`src/rtl/button_event_decoder.sv`:
```
`timescale 1ns/1ps
// ---------------------------------------------------------------------------
// button_event_decoder
//
// Turns one raw, asynchronous pushbutton into clean single-cycle events for
// the clock's time-setting logic: press, release, long-press and auto-repeat.
// The input is synchronized through two flops, then debounced by requiring
// DEBOUNCE_CYCLES consecutive disagreeing samples before the level flips.
// A three-state FSM (IDLE / PRESSED / HELD) times the hold from the debounced
// level only, so short bounces never disturb long/repeat cadence.
//
// Ports:
//   clk           in   system clock, all state on rising edge
//   rst           in   asynchronous active-high reset
//   btn_raw       in   raw pushbutton, asynchronous to clk, active high
//   btn_level     out  debounced, registered button level
//   press_pulse   out  one cycle when btn_level rises
//   release_pulse out  one cycle when btn_level falls
//   long_pulse    out  one cycle LONG_CYCLES after the press while held
//   repeat_pulse  out  one cycle every REPEAT_CYCLES after long_pulse
// ---------------------------------------------------------------------------
module button_event_decoder #(
    parameter int DEBOUNCE_CYCLES = 1_000_000,
    parameter int LONG_CYCLES     = 100_000_000,
    parameter int REPEAT_CYCLES   = 20_000_000
) (
    input  logic clk,
    input  logic rst,
    input  logic btn_raw,
    output logic btn_level,
    output logic press_pulse,
    output logic release_pulse,
    output logic long_pulse,
    output logic repeat_pulse
);

    localparam int DB_W     = $clog2(DEBOUNCE_CYCLES) + 1;
    localparam int HOLD_MAX = (LONG_CYCLES > REPEAT_CYCLES) ? LONG_CYCLES : REPEAT_CYCLES;
    localparam int HOLD_W   = $clog2(HOLD_MAX) + 1;

    // Counters compare against "last value before the target" so the event
    // fires on the very edge where the count would reach the target.
    localparam logic [DB_W-1:0]   DB_LAST     = DB_W'(DEBOUNCE_CYCLES - 1);
    localparam logic [DB_W-1:0]   DB_ONE      = DB_W'(1);
    localparam logic [HOLD_W-1:0] LONG_LAST   = HOLD_W'(LONG_CYCLES - 1);
    localparam logic [HOLD_W-1:0] REPEAT_LAST = HOLD_W'(REPEAT_CYCLES - 1);
    localparam logic [HOLD_W-1:0] HOLD_ONE    = HOLD_W'(1);

    typedef enum logic [1:0] {
        IDLE    = 2'd0,
        PRESSED = 2'd1,
        HELD    = 2'd2
    } state_t;

    logic              s1_reg, s2_reg;
    logic              level_reg, level_next;
    logic [DB_W-1:0]   db_cnt_reg, db_cnt_next;
    logic [HOLD_W-1:0] hold_cnt_reg, hold_cnt_next;
    state_t            state_reg, state_next;
    logic              press_reg, press_next;
    logic              release_reg, release_next;
    logic              long_reg, long_next;
    logic              repeat_reg, repeat_next;

    logic differ;
    logic flip;
    logic level_rise;
    logic level_fall;

    // Debouncer: the level flips on the edge where the disagreement count
    // would reach DEBOUNCE_CYCLES; rise/fall are the same-edge flip events.
    always_comb begin
        differ      = (s2_reg != level_reg);
        flip        = differ && (db_cnt_reg == DB_LAST);
        level_rise  = flip && s2_reg;
        level_fall  = flip && !s2_reg;
        level_next  = flip ? s2_reg : level_reg;
        db_cnt_next = (!differ || flip) ? '0 : (db_cnt_reg + DB_ONE);
    end

    // Event FSM. A release on the same edge as a due long/repeat wins and
    // the due event is dropped, which keeps the pulses mutually exclusive.
    always_comb begin
        state_next    = state_reg;
        hold_cnt_next = hold_cnt_reg;
        press_next    = 1'b0;
        release_next  = 1'b0;
        long_next     = 1'b0;
        repeat_next   = 1'b0;
        case (state_reg)
            IDLE: begin
                hold_cnt_next = '0;
                if (level_rise) begin
                    state_next = PRESSED;
                    press_next = 1'b1;
                end
            end
            PRESSED: begin
                if (level_fall) begin
                    state_next    = IDLE;
                    release_next  = 1'b1;
                    hold_cnt_next = '0;
                end else if (hold_cnt_reg == LONG_LAST) begin
                    state_next    = HELD;
                    long_next     = 1'b1;
                    hold_cnt_next = '0;
                end else begin
                    hold_cnt_next = hold_cnt_reg + HOLD_ONE;
                end
            end
            HELD: begin
                if (level_fall) begin
                    state_next    = IDLE;
                    release_next  = 1'b1;
                    hold_cnt_next = '0;
                end else if (hold_cnt_reg == REPEAT_LAST) begin
                    repeat_next   = 1'b1;
                    hold_cnt_next = '0;
                end else begin
                    hold_cnt_next = hold_cnt_reg + HOLD_ONE;
                end
            end
            default: begin
                state_next    = IDLE;
                hold_cnt_next = '0;
            end
        endcase
    end

    always_ff @(posedge clk or posedge rst) begin
        if (rst) begin
            s1_reg       <= 1'b0;
            s2_reg       <= 1'b0;
            level_reg    <= 1'b0;
            db_cnt_reg   <= '0;
            hold_cnt_reg <= '0;
            state_reg    <= IDLE;
            press_reg    <= 1'b0;
            release_reg  <= 1'b0;
            long_reg     <= 1'b0;
            repeat_reg   <= 1'b0;
        end else begin
            s1_reg       <= btn_raw;
            s2_reg       <= s1_reg;
            level_reg    <= level_next;
            db_cnt_reg   <= db_cnt_next;
            hold_cnt_reg <= hold_cnt_next;
            state_reg    <= state_next;
            press_reg    <= press_next;
            release_reg  <= release_next;
            long_reg     <= long_next;
            repeat_reg   <= repeat_next;
        end
    end

    assign btn_level     = level_reg;
    assign press_pulse   = press_reg;
    assign release_pulse = release_reg;
    assign long_pulse    = long_reg;
    assign repeat_pulse  = repeat_reg;

endmodule

```
`config.mk`:
```
export PLATFORM = asap7
export DESIGN_NAME = button_event_decoder
export DESIGN_NICKNAME = d
export VERILOG_FILES = /design/src/rtl/button_event_decoder.sv
export SDC_FILE = /design/constraint.sdc
export NUM_CORES = 1
export LEC_CHECK = 0
export ABC_AREA = 1
export CAP_MARGIN = 15
export CORE_MARGIN = 1.2
export CORE_UTILIZATION = 42
export CORNER = TC
export DETAILED_ROUTE_END_ITERATION = 7
export DONT_BUFFER_PORTS = 1
export GPL_TIMING_DRIVEN = 0
export PLACE_DENSITY = 0.64
export SLEW_MARGIN = 25
export SYNTH_ARGS = -nofsm -noshare
export SYNTH_HDL_FRONTEND = slang
export SYNTH_SLANG_ARGS = --single-unit
```
`constraint.sdc`:
```
# times in ps, capacitances in fF
create_clock -name clk -period 320 [get_ports clk]
set_input_delay 64 -clock clk [delete_from_list [all_inputs] [get_ports clk]]
set_output_delay 64 -clock clk [all_outputs]
set_load 2 [all_outputs]
```
* Word-level counts from Yosys, hierarchy flattened
Cells that the tools add are included.
Operators by class: add/subtract/negate cells 2, equal/unequal tests 9, multiplexer cells 21, reduce and logical (&&, ||, !) cells 9
Operator list (count):
- $mux W28 | 4
- $pmux W28 S2 | 1
- $add A28 B1 Y28 const B | 1
- $eq A28 B25 Y1 const B | 1
- $eq A28 B27 Y1 const B | 1
- $add A21 B1 Y21 const B | 1
- $eq A21 B20 Y1 const B | 1
- $mux W21 | 1
- $mux W1 | 10
- $mux W2 | 4
- $pmux W2 S3 | 1
- $ne A2 B2 Y1 const B | 2
- $logic_and A1 B1 Y1 | 3
- $ne A3 B3 Y1 const B | 1
- $reduce_and A3 Y1 | 1
- $eq A2 B1 Y1 const B | 1
- $eq A2 B2 Y1 const B | 1
- $logic_not A1 Y1 | 2
- $logic_not A2 Y1 | 1
- $reduce_or A2 Y1 | 1
- $logic_or A1 B1 Y1 | 1
- $ne A1 B1 Y1 | 1
Word-level totals: bits in registers 58, logic and storage cells 51

* Logic depth before layout (Yosys ltp)
Gate-level depths: netlist (run 1).
word-level depth 5, gate-level depth with buffers 10, gate-level depth less buffers 9

* Worst setup path after synthesis (run 1)
No wires, ideal clock.
path type reg-to-reg, start reg db_cnt_reg[6], end reg hold_cnt_reg[18], arrival time 252.3 ps, data required time 291.9 ps, setup slack 39.7 ps, cell stages (with the launch flop) 9, buffers on the path 1, clock period less this slack 280.3 ps, cell sequence DFFASRHQNx1 > NAND2x2 > NOR2x1 > NAND2x2 > NOR3x2 > AOI21x1 > BUFx6f > AOI21x1 > NOR3x1
Between the ends: longest elaborated chain between the ends 5, elaborated cells between the ends (all ways) 6
RTL lines:
- start: declaration | line 57 | logic [DB_W-1:0] db_cnt_reg, db_cnt_next;
- start signal: assignment | line 146 | db_cnt_reg <= db_cnt_next;
- $eq A21 B20 Y1 * | line 74 | flip = differ && (db_cnt_reg == DB_LAST);
- $logic_and A1 B1 Y1 * | line 74
- $logic_and A1 B1 Y1 * | line 76 | level_fall = flip && !s2_reg;
- $mux W28 (on tied branches) | line 112, 99
- $pmux W28 S2 * | line 90 | case (state_reg)
- net hold_cnt_next[18] | line 58 | logic [HOLD_W-1:0] hold_cnt_reg, hold_cnt_next;
- end signal: assignment | line 147 | hold_cnt_reg <= hold_cnt_next;
- end: declaration | line 58
Mark *: on every way through the listed nets, which the timed path passes. The rest lies on a longest branch. A chain may end at the register's enable or synchronous reset.

* Worst setup path in the final report (run 1)
start reg db_cnt_reg[6], end reg db_cnt_reg[19]
Between the ends: longest elaborated chain between the ends 4, elaborated cells between the ends (all ways) 5
RTL lines:
- branches (longest 3 deep; another with $add A21 B1 Y21)
- $mux W21 * | line 78 | db_cnt_next = (!differ || flip) ? '0 : (db_cnt_reg + DB_ONE);
- net db_cnt_next[19] | line 57
Mark *: on every way through the listed nets, which the timed path passes.

==> impl_metrics.csv, run 1 <==
group,metric,value,unit
clock_network,cts_sinks,58,
sta,final_max_slew_viol_count,0,
route,wl_m2,352,um
sta,fin_crit_sh,0.9385,
die,fp.dieW,13.46,um
route,via_per_inst,6.055,
sta,slew_headroom,0.7009,
route,ant_nets,0,
run,cap_violations,0,
logic_synthesis,synth_top_area_cell,"DFFASRHQNx1",
route,top_layer_used,"M5",
route,first_iter_violations,68,
route,wirelength,839,um
logic_synthesis,synth_area,51.41,um2
logic_synthesis,async_reset_ff_frac,1.000,
route,routed-via-count,3179,
worst_hold_path,min_path_type,"input pin to asynchronous set/reset pin",
logic_synthesis,synthCells,367,
clock_network,cts_buffer_depth,2,
worst_setup_path,cp.arrival,345,ps
sta,tightest_slew,95.70,ps
die,ios,8,
logic_synthesis,ys_ff_latch,58,
sta,setup_ws,19.70,ps
worst_setup_path,endpoint_kind,"flip-flop",
logic_synthesis,avgSynthCellArea,0.1401,um2
power_and_ir_drop,power.density,5518,nW/um2
die,num_rows,40,
grt,grt_pass1_vias,2967,
clock_network,cts_buffers,9,
clock_network,clk_latency,62,ps
worst_setup_path,cp.required,364,ps
route,wl_m3,425,um
worst_setup_path,slowest_delay,87,ps
logic_synthesis,synth_top_area_share,0.4277,
clock_network,clk_pin_slew,20,ps
power_and_ir_drop,leakage,40.75,nW
sta,tns,0,ps
placed_design,post-place-ws,19.19,ps
logic_synthesis,synthDistinctLibCells,32,
worst_setup_path,path_cells,"NAND2x2 > NOR2x1 > NAND2x2 > NOR3x2 > AOI21x1 > BUFx4f > INVx1 > NOR2x1 > AND2x2",
final_layout,largest_register_ffs,28,
power_and_ir_drop,total_power,0.3256,mW
logic_synthesis,synth_area_leaders,"DFFASRHQNx1 43%, NOR2x1 8.7%, NAND2x1 6.8%, AND3x1 4.8%, INVx1 4.3%",
final_layout,area_delta_synth_final,14.78,%
grt,track_usage,0.06050,
worst_setup_path,crit_fanout,10,
sta,rsz0062_at_grt,"false",
logic_synthesis,seq_area_frac_synth,0.4277,
logic_synthesis,yosys_warnings,1,
grt,grt_pass1_wl,1415,um
sta,hold_violations,0,
grt,grt-ovfl-total,0,
grt,grt_max_degree,25,
status,status,"finished clean",
sta,finalSetupViolCount,0,
route,wl_m4,45,um
logic_synthesis,synthFlopType,"DFFASRHQNx1",
placed_design,dpl.hpwl,639.2,um
power_and_ir_drop,vdd.ir_drop.worst,3124,uV
route,drcViolationCount,0,
clock_network,hold_buffers,2,
die,die_height,13.46,um
placed_design,gp_congestion,0.5216,
final_layout,drive_gt1_frac,0.2090,
final_layout,final_nets,443,
sta,period_minus_slack,300.3,ps
route,wl_per_cell,1.598,um
route,firstDrtPassIters,4,
worst_setup_path,start_kind,"flip-flop",
clock_network,cts_setup_buffers,0,
final_layout,diodes,0,
placed_design,portBuffers,0,
clock_network,cts_max_level,3,
sta,skew,4.016,ps
worst_setup_path,worstReg2RegStart,"db_cnt_reg[6]",
die,initial_core_util,0.4321,
clock_network,tritoncts,"built",
sta,fmax,3.330,GHz
die,dieArea,181.3,um2
worst_setup_path,criticalPathCategory,"flip-flop to flip-flop",
clock_network,cts.repair.resized,0,
worst_setup_path,r2r_setup_slack,20,ps
die,core_area,119.0,um2
worst_setup_path,timing.rr.end,"db_cnt_reg[19]",
worst_setup_path,crit_slowest_cell,"DFFASRHQNx1",
clock_network,cts_root_buf,"BUFx4",
worst_setup_path,worstRegToRegCells,9,
-- through the flow --
step           utilization  hold slack [ps]  cells  instance area [um2]
4_1_cts             0.4953           0.6824    524                58.93
6_report            0.4960            18.24    525                59.01
3_5_place_dp        0.4777            49.40    506                56.83
2_1_floorplan            -            46.63    424                53.90
3_3_place_gp        0.4727            49.28    504                56.24
5_1_grt             0.4960            14.43    525                59.01
-- layout make-up --
type	instances	area [um2]
fillers	625	59.97
multi-input cells	247	26.14
flip-flops and latches	58	21.99
tie cells	58	2.537
inverters	54	2.420
well taps	80	2.333
clock buffers	14	1.779
plain buffers	7	0.8311
repair buffers	5	0.8019
clock inverters	2	0.1750
-- critical path, delay by kind of cell (launching register included) --
kind	cells	cell delay (ps)
and+or+nand+nor	6	118
DFF	1	87
buffers and inverters	2	51
AOI/OAI and AO/OA	1	23
-- layout by cell type (no fill, tap or decap), types with 4 or more instances in the layout --
master and n:
AND2x2 20, BUFx2 5, BUFx4 9, XOR2x2 13
NAND2x2 6, INVx2 4, AND3x1 28, INVx1 50
NAND2x1 40, NAND3x1 6, NOR3x1 7, OA211x2 7
NOR2x1 51, OAI21x1 15, TIEHIx1 58, OR4x1 8
DFFASRHQNx1 58, AND4x1 8, AOI21x1 17
-- worst max path at each step --
| stage | start | to | depth (start not counted) |
|---|---|---|---|
| 2_1_floorplan | db_cnt_reg[6] | hold_cnt_reg[18] | 8 |
| 3_3_place_gp | db_cnt_reg[6] | hold_cnt_reg[14] | 8 |
| 3_5_place_dp | db_cnt_reg[6] | hold_cnt_reg[23] | 8 |
| 4_1_cts | db_cnt_reg[6] | hold_cnt_reg[23] | 8 |
| 5_1_grt | db_cnt_reg[16] | hold_cnt_reg[18] | 9 |
| 6_report | db_cnt_reg[6] | db_cnt_reg[19] | 9 |
-- where the power goes --
part	leakage [nW]	switching, mW	internal (mW)
clock network	2.51	0.0817	0.106
registers	8.24	0.00115	0.119
logic	30.0	0.0134	0.00457
-- cells by family after synthesis --
kind of cell              share of synthesized area
AOI/OAI and AO/OA                           0.09955
xor gates and xnor gates                    0.04991
buffers and inverters                       0.06296
DFF                                          0.4277
other                                     0.0008508
and+or+nand+nor                              0.3590
-- cells in the mapped netlist (2+ instances only) --
library cell  count
DFFASRHQNx1      58
INVx1            51
NOR2x1           51
NAND2x1          40
AND3x1           28
AND2x2           20
AOI21x1          17
OAI21x1          15
XOR2x2           13
AND4x1            8
OR4x1             8
NOR3x1            7
OA211x2           7
NAND2x2           6
NAND3x1           6
AO21x1            3
BUFx6f            3
INVx2             3
NOR2x2            3
OA21x2            3
XNOR2x2           3
BUFx4f            2
OR2x2             2
OR3x1             2
-- routing by layer --
metal | vias to the layer above | GRT usage
M1 | 1263 | -
M2 | 1813 | 0.1398
M3 | 89 | 0.1201
M4 | 14 | 0.01582
M5 | 0 | 0.01968
M6 | 0 | 0
M7 | - | 0
(Power assumes the default switching activity.)
==> run 2: changes to the inputs <==
==> constraint.sdc (replaced) <==
# times in ps, capacitances in fF
create_clock -name clk -period 320 [get_ports clk]
set_input_delay 96 -clock clk [delete_from_list [all_inputs] [get_ports clk]]
set_output_delay 96 -clock clk [all_outputs]
set_load 2 [all_outputs]
==> run 2 against run 1 <==
  * Clock skew decreased by 0.13 ps
  * Clock-buffer cell count unchanged
  * Sequential power about the same
  * Combinational power decreased by 4%
  * Global-route usage unchanged
  * Register-to-register slack about the same
  * Critical path depth unchanged
  * Cell count decreased by 0.57%
  * Clock power about the same
  * Critical path type unchanged
==> impl_metrics.csv, run 2 (synthesis gave the netlist of run 1 again) <==
group,metric,value,unit
sta,fmax,3.329,GHz
power_and_ir_drop,leakage,40.55,nW
worst_setup_path,timing.rr.end,"db_cnt_reg[19]",
route,via_per_inst,6.107,
clock_network,clk_latency,62,ps
grt,gr-usage-m2,0.1402,
clock_network,cts_buffers,9,
grt,grt_max_degree,25,
die,num_rows,40,
grt,grt_pass1_vias,2960,
grt,grt-ovfl-total,0,
clock_network,cts_root_buf,"BUFx4",
worst_setup_path,slowest_delay,87,ps
route,ant_nets,0,
worst_setup_path,worstReg2RegStart,"db_cnt_reg[6]",
grt,track_usage,0.06050,
die,die_height,13.46,um
worst_setup_path,start_kind,"flip-flop",
placed_design,dp.cells,506,
status,status,"finished clean",
worst_setup_path,r2r_setup_slack,20,ps
worst_setup_path,cp.arrival,345,ps
worst_setup_path,endpoint_kind,"flip-flop",
final_layout,final_nets,440,
power_and_ir_drop,vdd.ir_drop.worst,3115,uV
clock_network,cts_sinks,58,
grt,grt_pass1_wl,1415,um
sta,finalSetupViolCount,0,
final_layout,diodes,0,
route,routed-via-count,3188,
sta,hold_violations,0,
sta,slew_headroom,0.7010,
run,cap_violations,0,
die,fp.dieW,13.46,um
sta,tns,0,ps
placed_design,gp_congestion,0.5216,
placed_design,portBuffers,0,
route,firstDrtPassIters,4,
worst_setup_path,crit_fanout,10,
grt,busiest_layer,"M2",
worst_hold_path,hp-start,"btn_raw",
sta,period_minus_slack,300.4,ps
sta,final_max_slew_viol_count,0,
clock_network,clk_pin_slew,20,ps
sta,fin_crit_sh,0.9387,
placed_design,dpl.hpwl,639.2,um
die,core_area,119.0,um2
clock_network,tritoncts,"built",
grt,gr-usage-m3,0.1201,
route,wirelength,839,um
route,drcViolationCount,0,
worst_hold_path,holdPathStages,0,
die,initial_core_util,0.4321,
clock_network,cts_buffer_depth,2,
worst_setup_path,criticalPathCategory,"flip-flop to flip-flop",
final_layout,drive_gt1_frac,0.2036,
sta,rsz0062_at_grt,"false",
final_layout,largest_register_ffs,28,
final_layout,area_delta_synth_final,14.35,%
power_and_ir_drop,power.density,5530,nW/um2
worst_setup_path,crit_path_end,"db_cnt_reg[19]",
sta,skew,3.881,ps
grt,m4_usage,0.01538,
route,first_iter_violations,60,
clock_network,cts_max_level,3,
clock_network,cts_setup_buffers,0,
worst_setup_path,path_cells,"NAND2x2 > NOR2x1 > NAND2x2 > NOR3x2 > AOI21x1 > BUFx4f > INVx1 > NOR2x1 > AND2x2",
worst_setup_path,startpoint,"db_cnt_reg[6]",
die,ios,8,
worst_hold_path,min_path_type,"input pin to flip-flop",
worst_setup_path,worstRegToRegCells,9,
clock_network,cts.repair.resized,0,
clock_network,hold_buffers,0,
sta,tightest_slew,95.69,ps
route,wl_per_cell,1.607,um
final_layout,finalNonFillerCells,522,
worst_setup_path,cp.required,365,ps
die,dieArea,181.3,um2
final_layout,layout_common_cells,"58 x DFFASRHQNx1, 58 x TIEHIx1, 51 x NOR2x1",
worst_setup_path,crit_slowest_cell,"DFFASRHQNx1",
## run 2: cell types whose count changed in the layout (fill, tap and decap cells not counted), sizes merged
cell  delta
BUF      -3
## run 2: where the power goes
group	total [mW]	switching [mW]	internal (mW)	leakage (nW)
sequential	0.120	0.00115	0.119	8.24
combinational	0.0173	0.0132	0.00411	29.8
clock	0.188	0.0819	0.106	2.51
total	0.325	0.0962	0.229	40.5
## run 2: worst min-delay path by stage
| stage | endpoint |
|---|---|
| final | s1_reg |
| after global routing | s1_reg |
| after CTS | s1_reg |
| after detailed placement | s2_reg |
| after global placement | s2_reg |
| after floorplan | s2_reg |
## run 2: final cells by class
class	count	area [um2]
fillers	623	60.19
multi-input cells	247	26.14
flip-flops and latches	58	21.99
tie cells	58	2.537
inverters	54	2.420
well taps	80	2.333
clock buffers	14	1.779
plain buffers	7	0.8311
repair buffers	2	0.5832
clock inverters	2	0.1750
## run 2: through the flow
step           hold slack [ps]  instance area, um2  worst slack, ps  power (mW)    util
5_1_grt                  13.37               58.79            5.778      0.3379  0.4941
3_3_place_gp             49.28               56.24            18.83      0.1388  0.4727
6_report                 18.45               58.79            19.63      0.3251  0.4941
3_5_place_dp             49.40               56.83            19.19      0.1412  0.4777
4_1_cts                  16.87               58.79            20.08      0.3281  0.4941
2_1_floorplan            46.63               53.90            39.67      0.1374       -
## run 2: layer usage
metal | share of wire | wire, um
M4 | 0.052 | 44
M6 | 0 | 0
M2 | 0.42 | 353
M3 | 0.51 | 425
M7 | 0 | 0
M5 | 0.019 | 16
## run 2: critical path: cells and delay by family (launching register included)
kind,cells,cell delay [ps]
DFF,1,87
buffers and inverters,2,51
AOI/OAI and AO/OA,1,23
and+or+nand+nor,6,118
==> run 3: changes to the inputs <==
CORE_ASPECT_RATIO = 1.75   (was not set)
CORE_UTILIZATION = 55   (was 42)
PLACE_DENSITY = 0.78   (was 0.64)
==> run 3 against run 2 <==
  * Clock-buffer cell count is 2 higher
  * Total power is 0.62% higher
  * Register-to-register slack got worse by 4 ps
  * Sequential power barely moved
  * Clock power barely moved
  * Die area down 19%
  * Final area grew 0.67%
  * Sequential share of layout area down 0.25 points
  * Clock skew is 0.19 ps higher
  * Fmax decreased by 1.3%
  * Largest power group unchanged
==> impl_metrics.csv, run 3 (synthesis gave the netlist of run 1 again) <==
group,metric,value,unit
power_and_ir_drop,vdd.ir_drop.worst,2304,uV
sta,finalSetupViolCount,0,
route,routed-via-count,3209,
power_and_ir_drop,clockPowerShare,0.579,
route,wl_m3,523,um
route,wirelength,868,um
die,die_height,15.19,um
placed_design,dpl.hpwl,669.7,um
die,initial_core_util,0.5720,
sta,slew_headroom,0.6844,
clock_network,cts.repair.resized,0,
power_and_ir_drop,power.share.switching,0.2761,
grt,grt_pass1_vias,3162,
route,via_per_inst,6.009,
final_layout,layout_common_cells,"58 x DFFASRHQNx1, 58 x TIEHIx1, 51 x NOR2x1",
final_layout,final_nets,440,
clock_network,cts_buffers,9,
route,first_iter_violations,33,
power_and_ir_drop,p_comb_frac,0.053,
sta,fmax,3.286,GHz
grt,grt-ovfl-total,0,
worst_setup_path,r2r_setup_slack,16,ps
route,wl_m2,264,um
clock_network,cts_max_level,3,
placed_design,post-place-ws,13.68,ps
worst_hold_path,hp-start,"btn_raw",
power_and_ir_drop,p_sw,0.09032,mW
clock_network,clk_latency,61,ps
final_layout,drive_gt1_frac,0.2036,
worst_setup_path,crit_slowest_cell,"DFFASRHQNx1",
route,firstDrtPassIters,4,
sta,tightest_slew,101.0,ps
power_and_ir_drop,power.density,5527,nW/um2
sta,period_minus_slack,304.3,ps
final_layout,diodes,0,
sta,tns,0,ps
grt,grt_max_degree,25,
clock_network,tritoncts,"built",
worst_setup_path,worstReg2RegStart,"hold_cnt_reg[0]",
sta,final_max_slew_viol_count,0,
clock_network,cts_root_buf,"BUFx4",
worst_setup_path,criticalPathCategory,"flip-flop to flip-flop",
final_layout,area_delta_synth_final,15.12,%
sta,rsz0062_at_grt,"false",
worst_setup_path,endpoint_kind,"flip-flop",
worst_setup_path,slowest_delay,79,ps
die,ios,8,
worst_setup_path,startpoint,"hold_cnt_reg[0]",
worst_setup_path,crit_family,"simple AND/OR/NAND/NOR gates",
sta,skew,4.069,ps
die,dieArea,147.5,um2
power_and_ir_drop,leakage,40.58,nW
placed_design,portBuffers,0,
worst_setup_path,path_cells,"NOR2x1 > NAND2x1 > NOR2x1 > INVx1 > NOR2x1 > NAND2x1 > XNOR2x2 > AOI21x1",
clock_network,cts_buffer_depth,2,
clock_network,clk_pin_slew,19,ps
route,ant_nets,0,
worst_setup_path,cp.arrival,345,ps
route,drcViolationCount,0,
final_layout,fillers,485,
run,cap_violations,0,
power_and_ir_drop,intPower,0.2367,mW
clock_network,cts_setup_buffers,0,
worst_setup_path,crit_fanout,5,
die,num_rows,46,
worst_setup_path,cp.required,361,ps
final_layout,largest_register_ffs,28,
worst_setup_path,start_kind,"flip-flop",
die,core_area,89.87,um2
sta,fin_crit_sh,0.9510,
status,status,"finished clean",
route,wl_per_cell,1.625,um
clock_network,hold_buffers,0,
grt,track_usage,0.07674,
worst_setup_path,crit_top_cell,"NOR2x1",
sta,setup_ws,15.68,ps
sta,hold_violations,0,
placed_design,gp_congestion,0.5657,
power_and_ir_drop,pwr-share-seq,0.368,
die,fp.dieW,9.708,um
route,wl_m4,53,um
clock_network,cts_sinks,58,
worst_setup_path,crit_buf_inv,1,
worst_hold_path,min_path_type,"input pin to flip-flop",
grt,grt_pass1_wl,1461,um
-- run 3: cell count changes in the layout (fill, tap and decap cells not counted) --
cell / previous run / this run
BUFx8: 1 / 3
BUFx2: 2 / 3
INVx4: 2 / 0
BUFx10: 3 / 2
-- run 3: metal layers --
layer  part of all wire  track usage
M2                 0.30       0.1339
M5                0.030      0.02772
M7                    0            0
M4                0.061      0.01854
M6                    0            0
M3                 0.60       0.1872
-- run 3: power groups by stage --
stage | combinational [mW] | sequential, mW | clock (mW)
after floorplan | 0.0135 | 0.124 | 0
after global placement | 0.0147 | 0.124 | 0
after detailed placement | 0.0171 | 0.124 | 0
after CTS | 0.0172 | 0.120 | 0.191
after global routing | 0.0186 | 0.120 | 0.197
final | 0.0173 | 0.120 | 0.189
-- run 3: path summary, 6_finish.rpt --
check | to | cells past startpoint
min | s1_reg | 0
max | hold_cnt_reg[13] | 8
min in group asynchronous | hold_cnt_reg[21] | 1
min reg2reg | s2_reg | 1
max in group asynchronous | hold_cnt_reg[7] | 3
max reg2reg | hold_cnt_reg[13] | 8
-- run 3: metrics by stage --
step / instances / util / instance area, um2 / hold slack, ps / total power, mW
floorplan: 424 / - / 53.90 / 46.63 / 0.1374
global placement: 516 / 0.6296 / 56.59 / 47.50 / 0.1387
detailed placement: 518 / 0.6363 / 57.18 / 48.09 / 0.1411
CTS: 534 / 0.6585 / 59.18 / 17.90 / 0.3286
global route: 534 / 0.6585 / 59.18 / 15.31 / 0.3362
finish: 534 / 0.6585 / 59.18 / 19.49 / 0.3271
-- run 3: final cells by class --
| class | instances | area [um2] | share of cell area |
|---|---|---|---|
| plain buffers | 7 | 0.8311 | 0.01404 |
| clock buffers | 16 | 1.997 | 0.03375 |
| inverters | 54 | 2.420 | 0.04090 |
| multi-input cells | 247 | 26.14 | 0.4417 |
| flip-flops and latches | 58 | 21.99 | 0.3715 |
| well taps | 92 | 2.683 | 0.04533 |
| tie cells | 58 | 2.537 | 0.04287 |
| repair buffers | 2 | 0.5832 | 0.009855 |
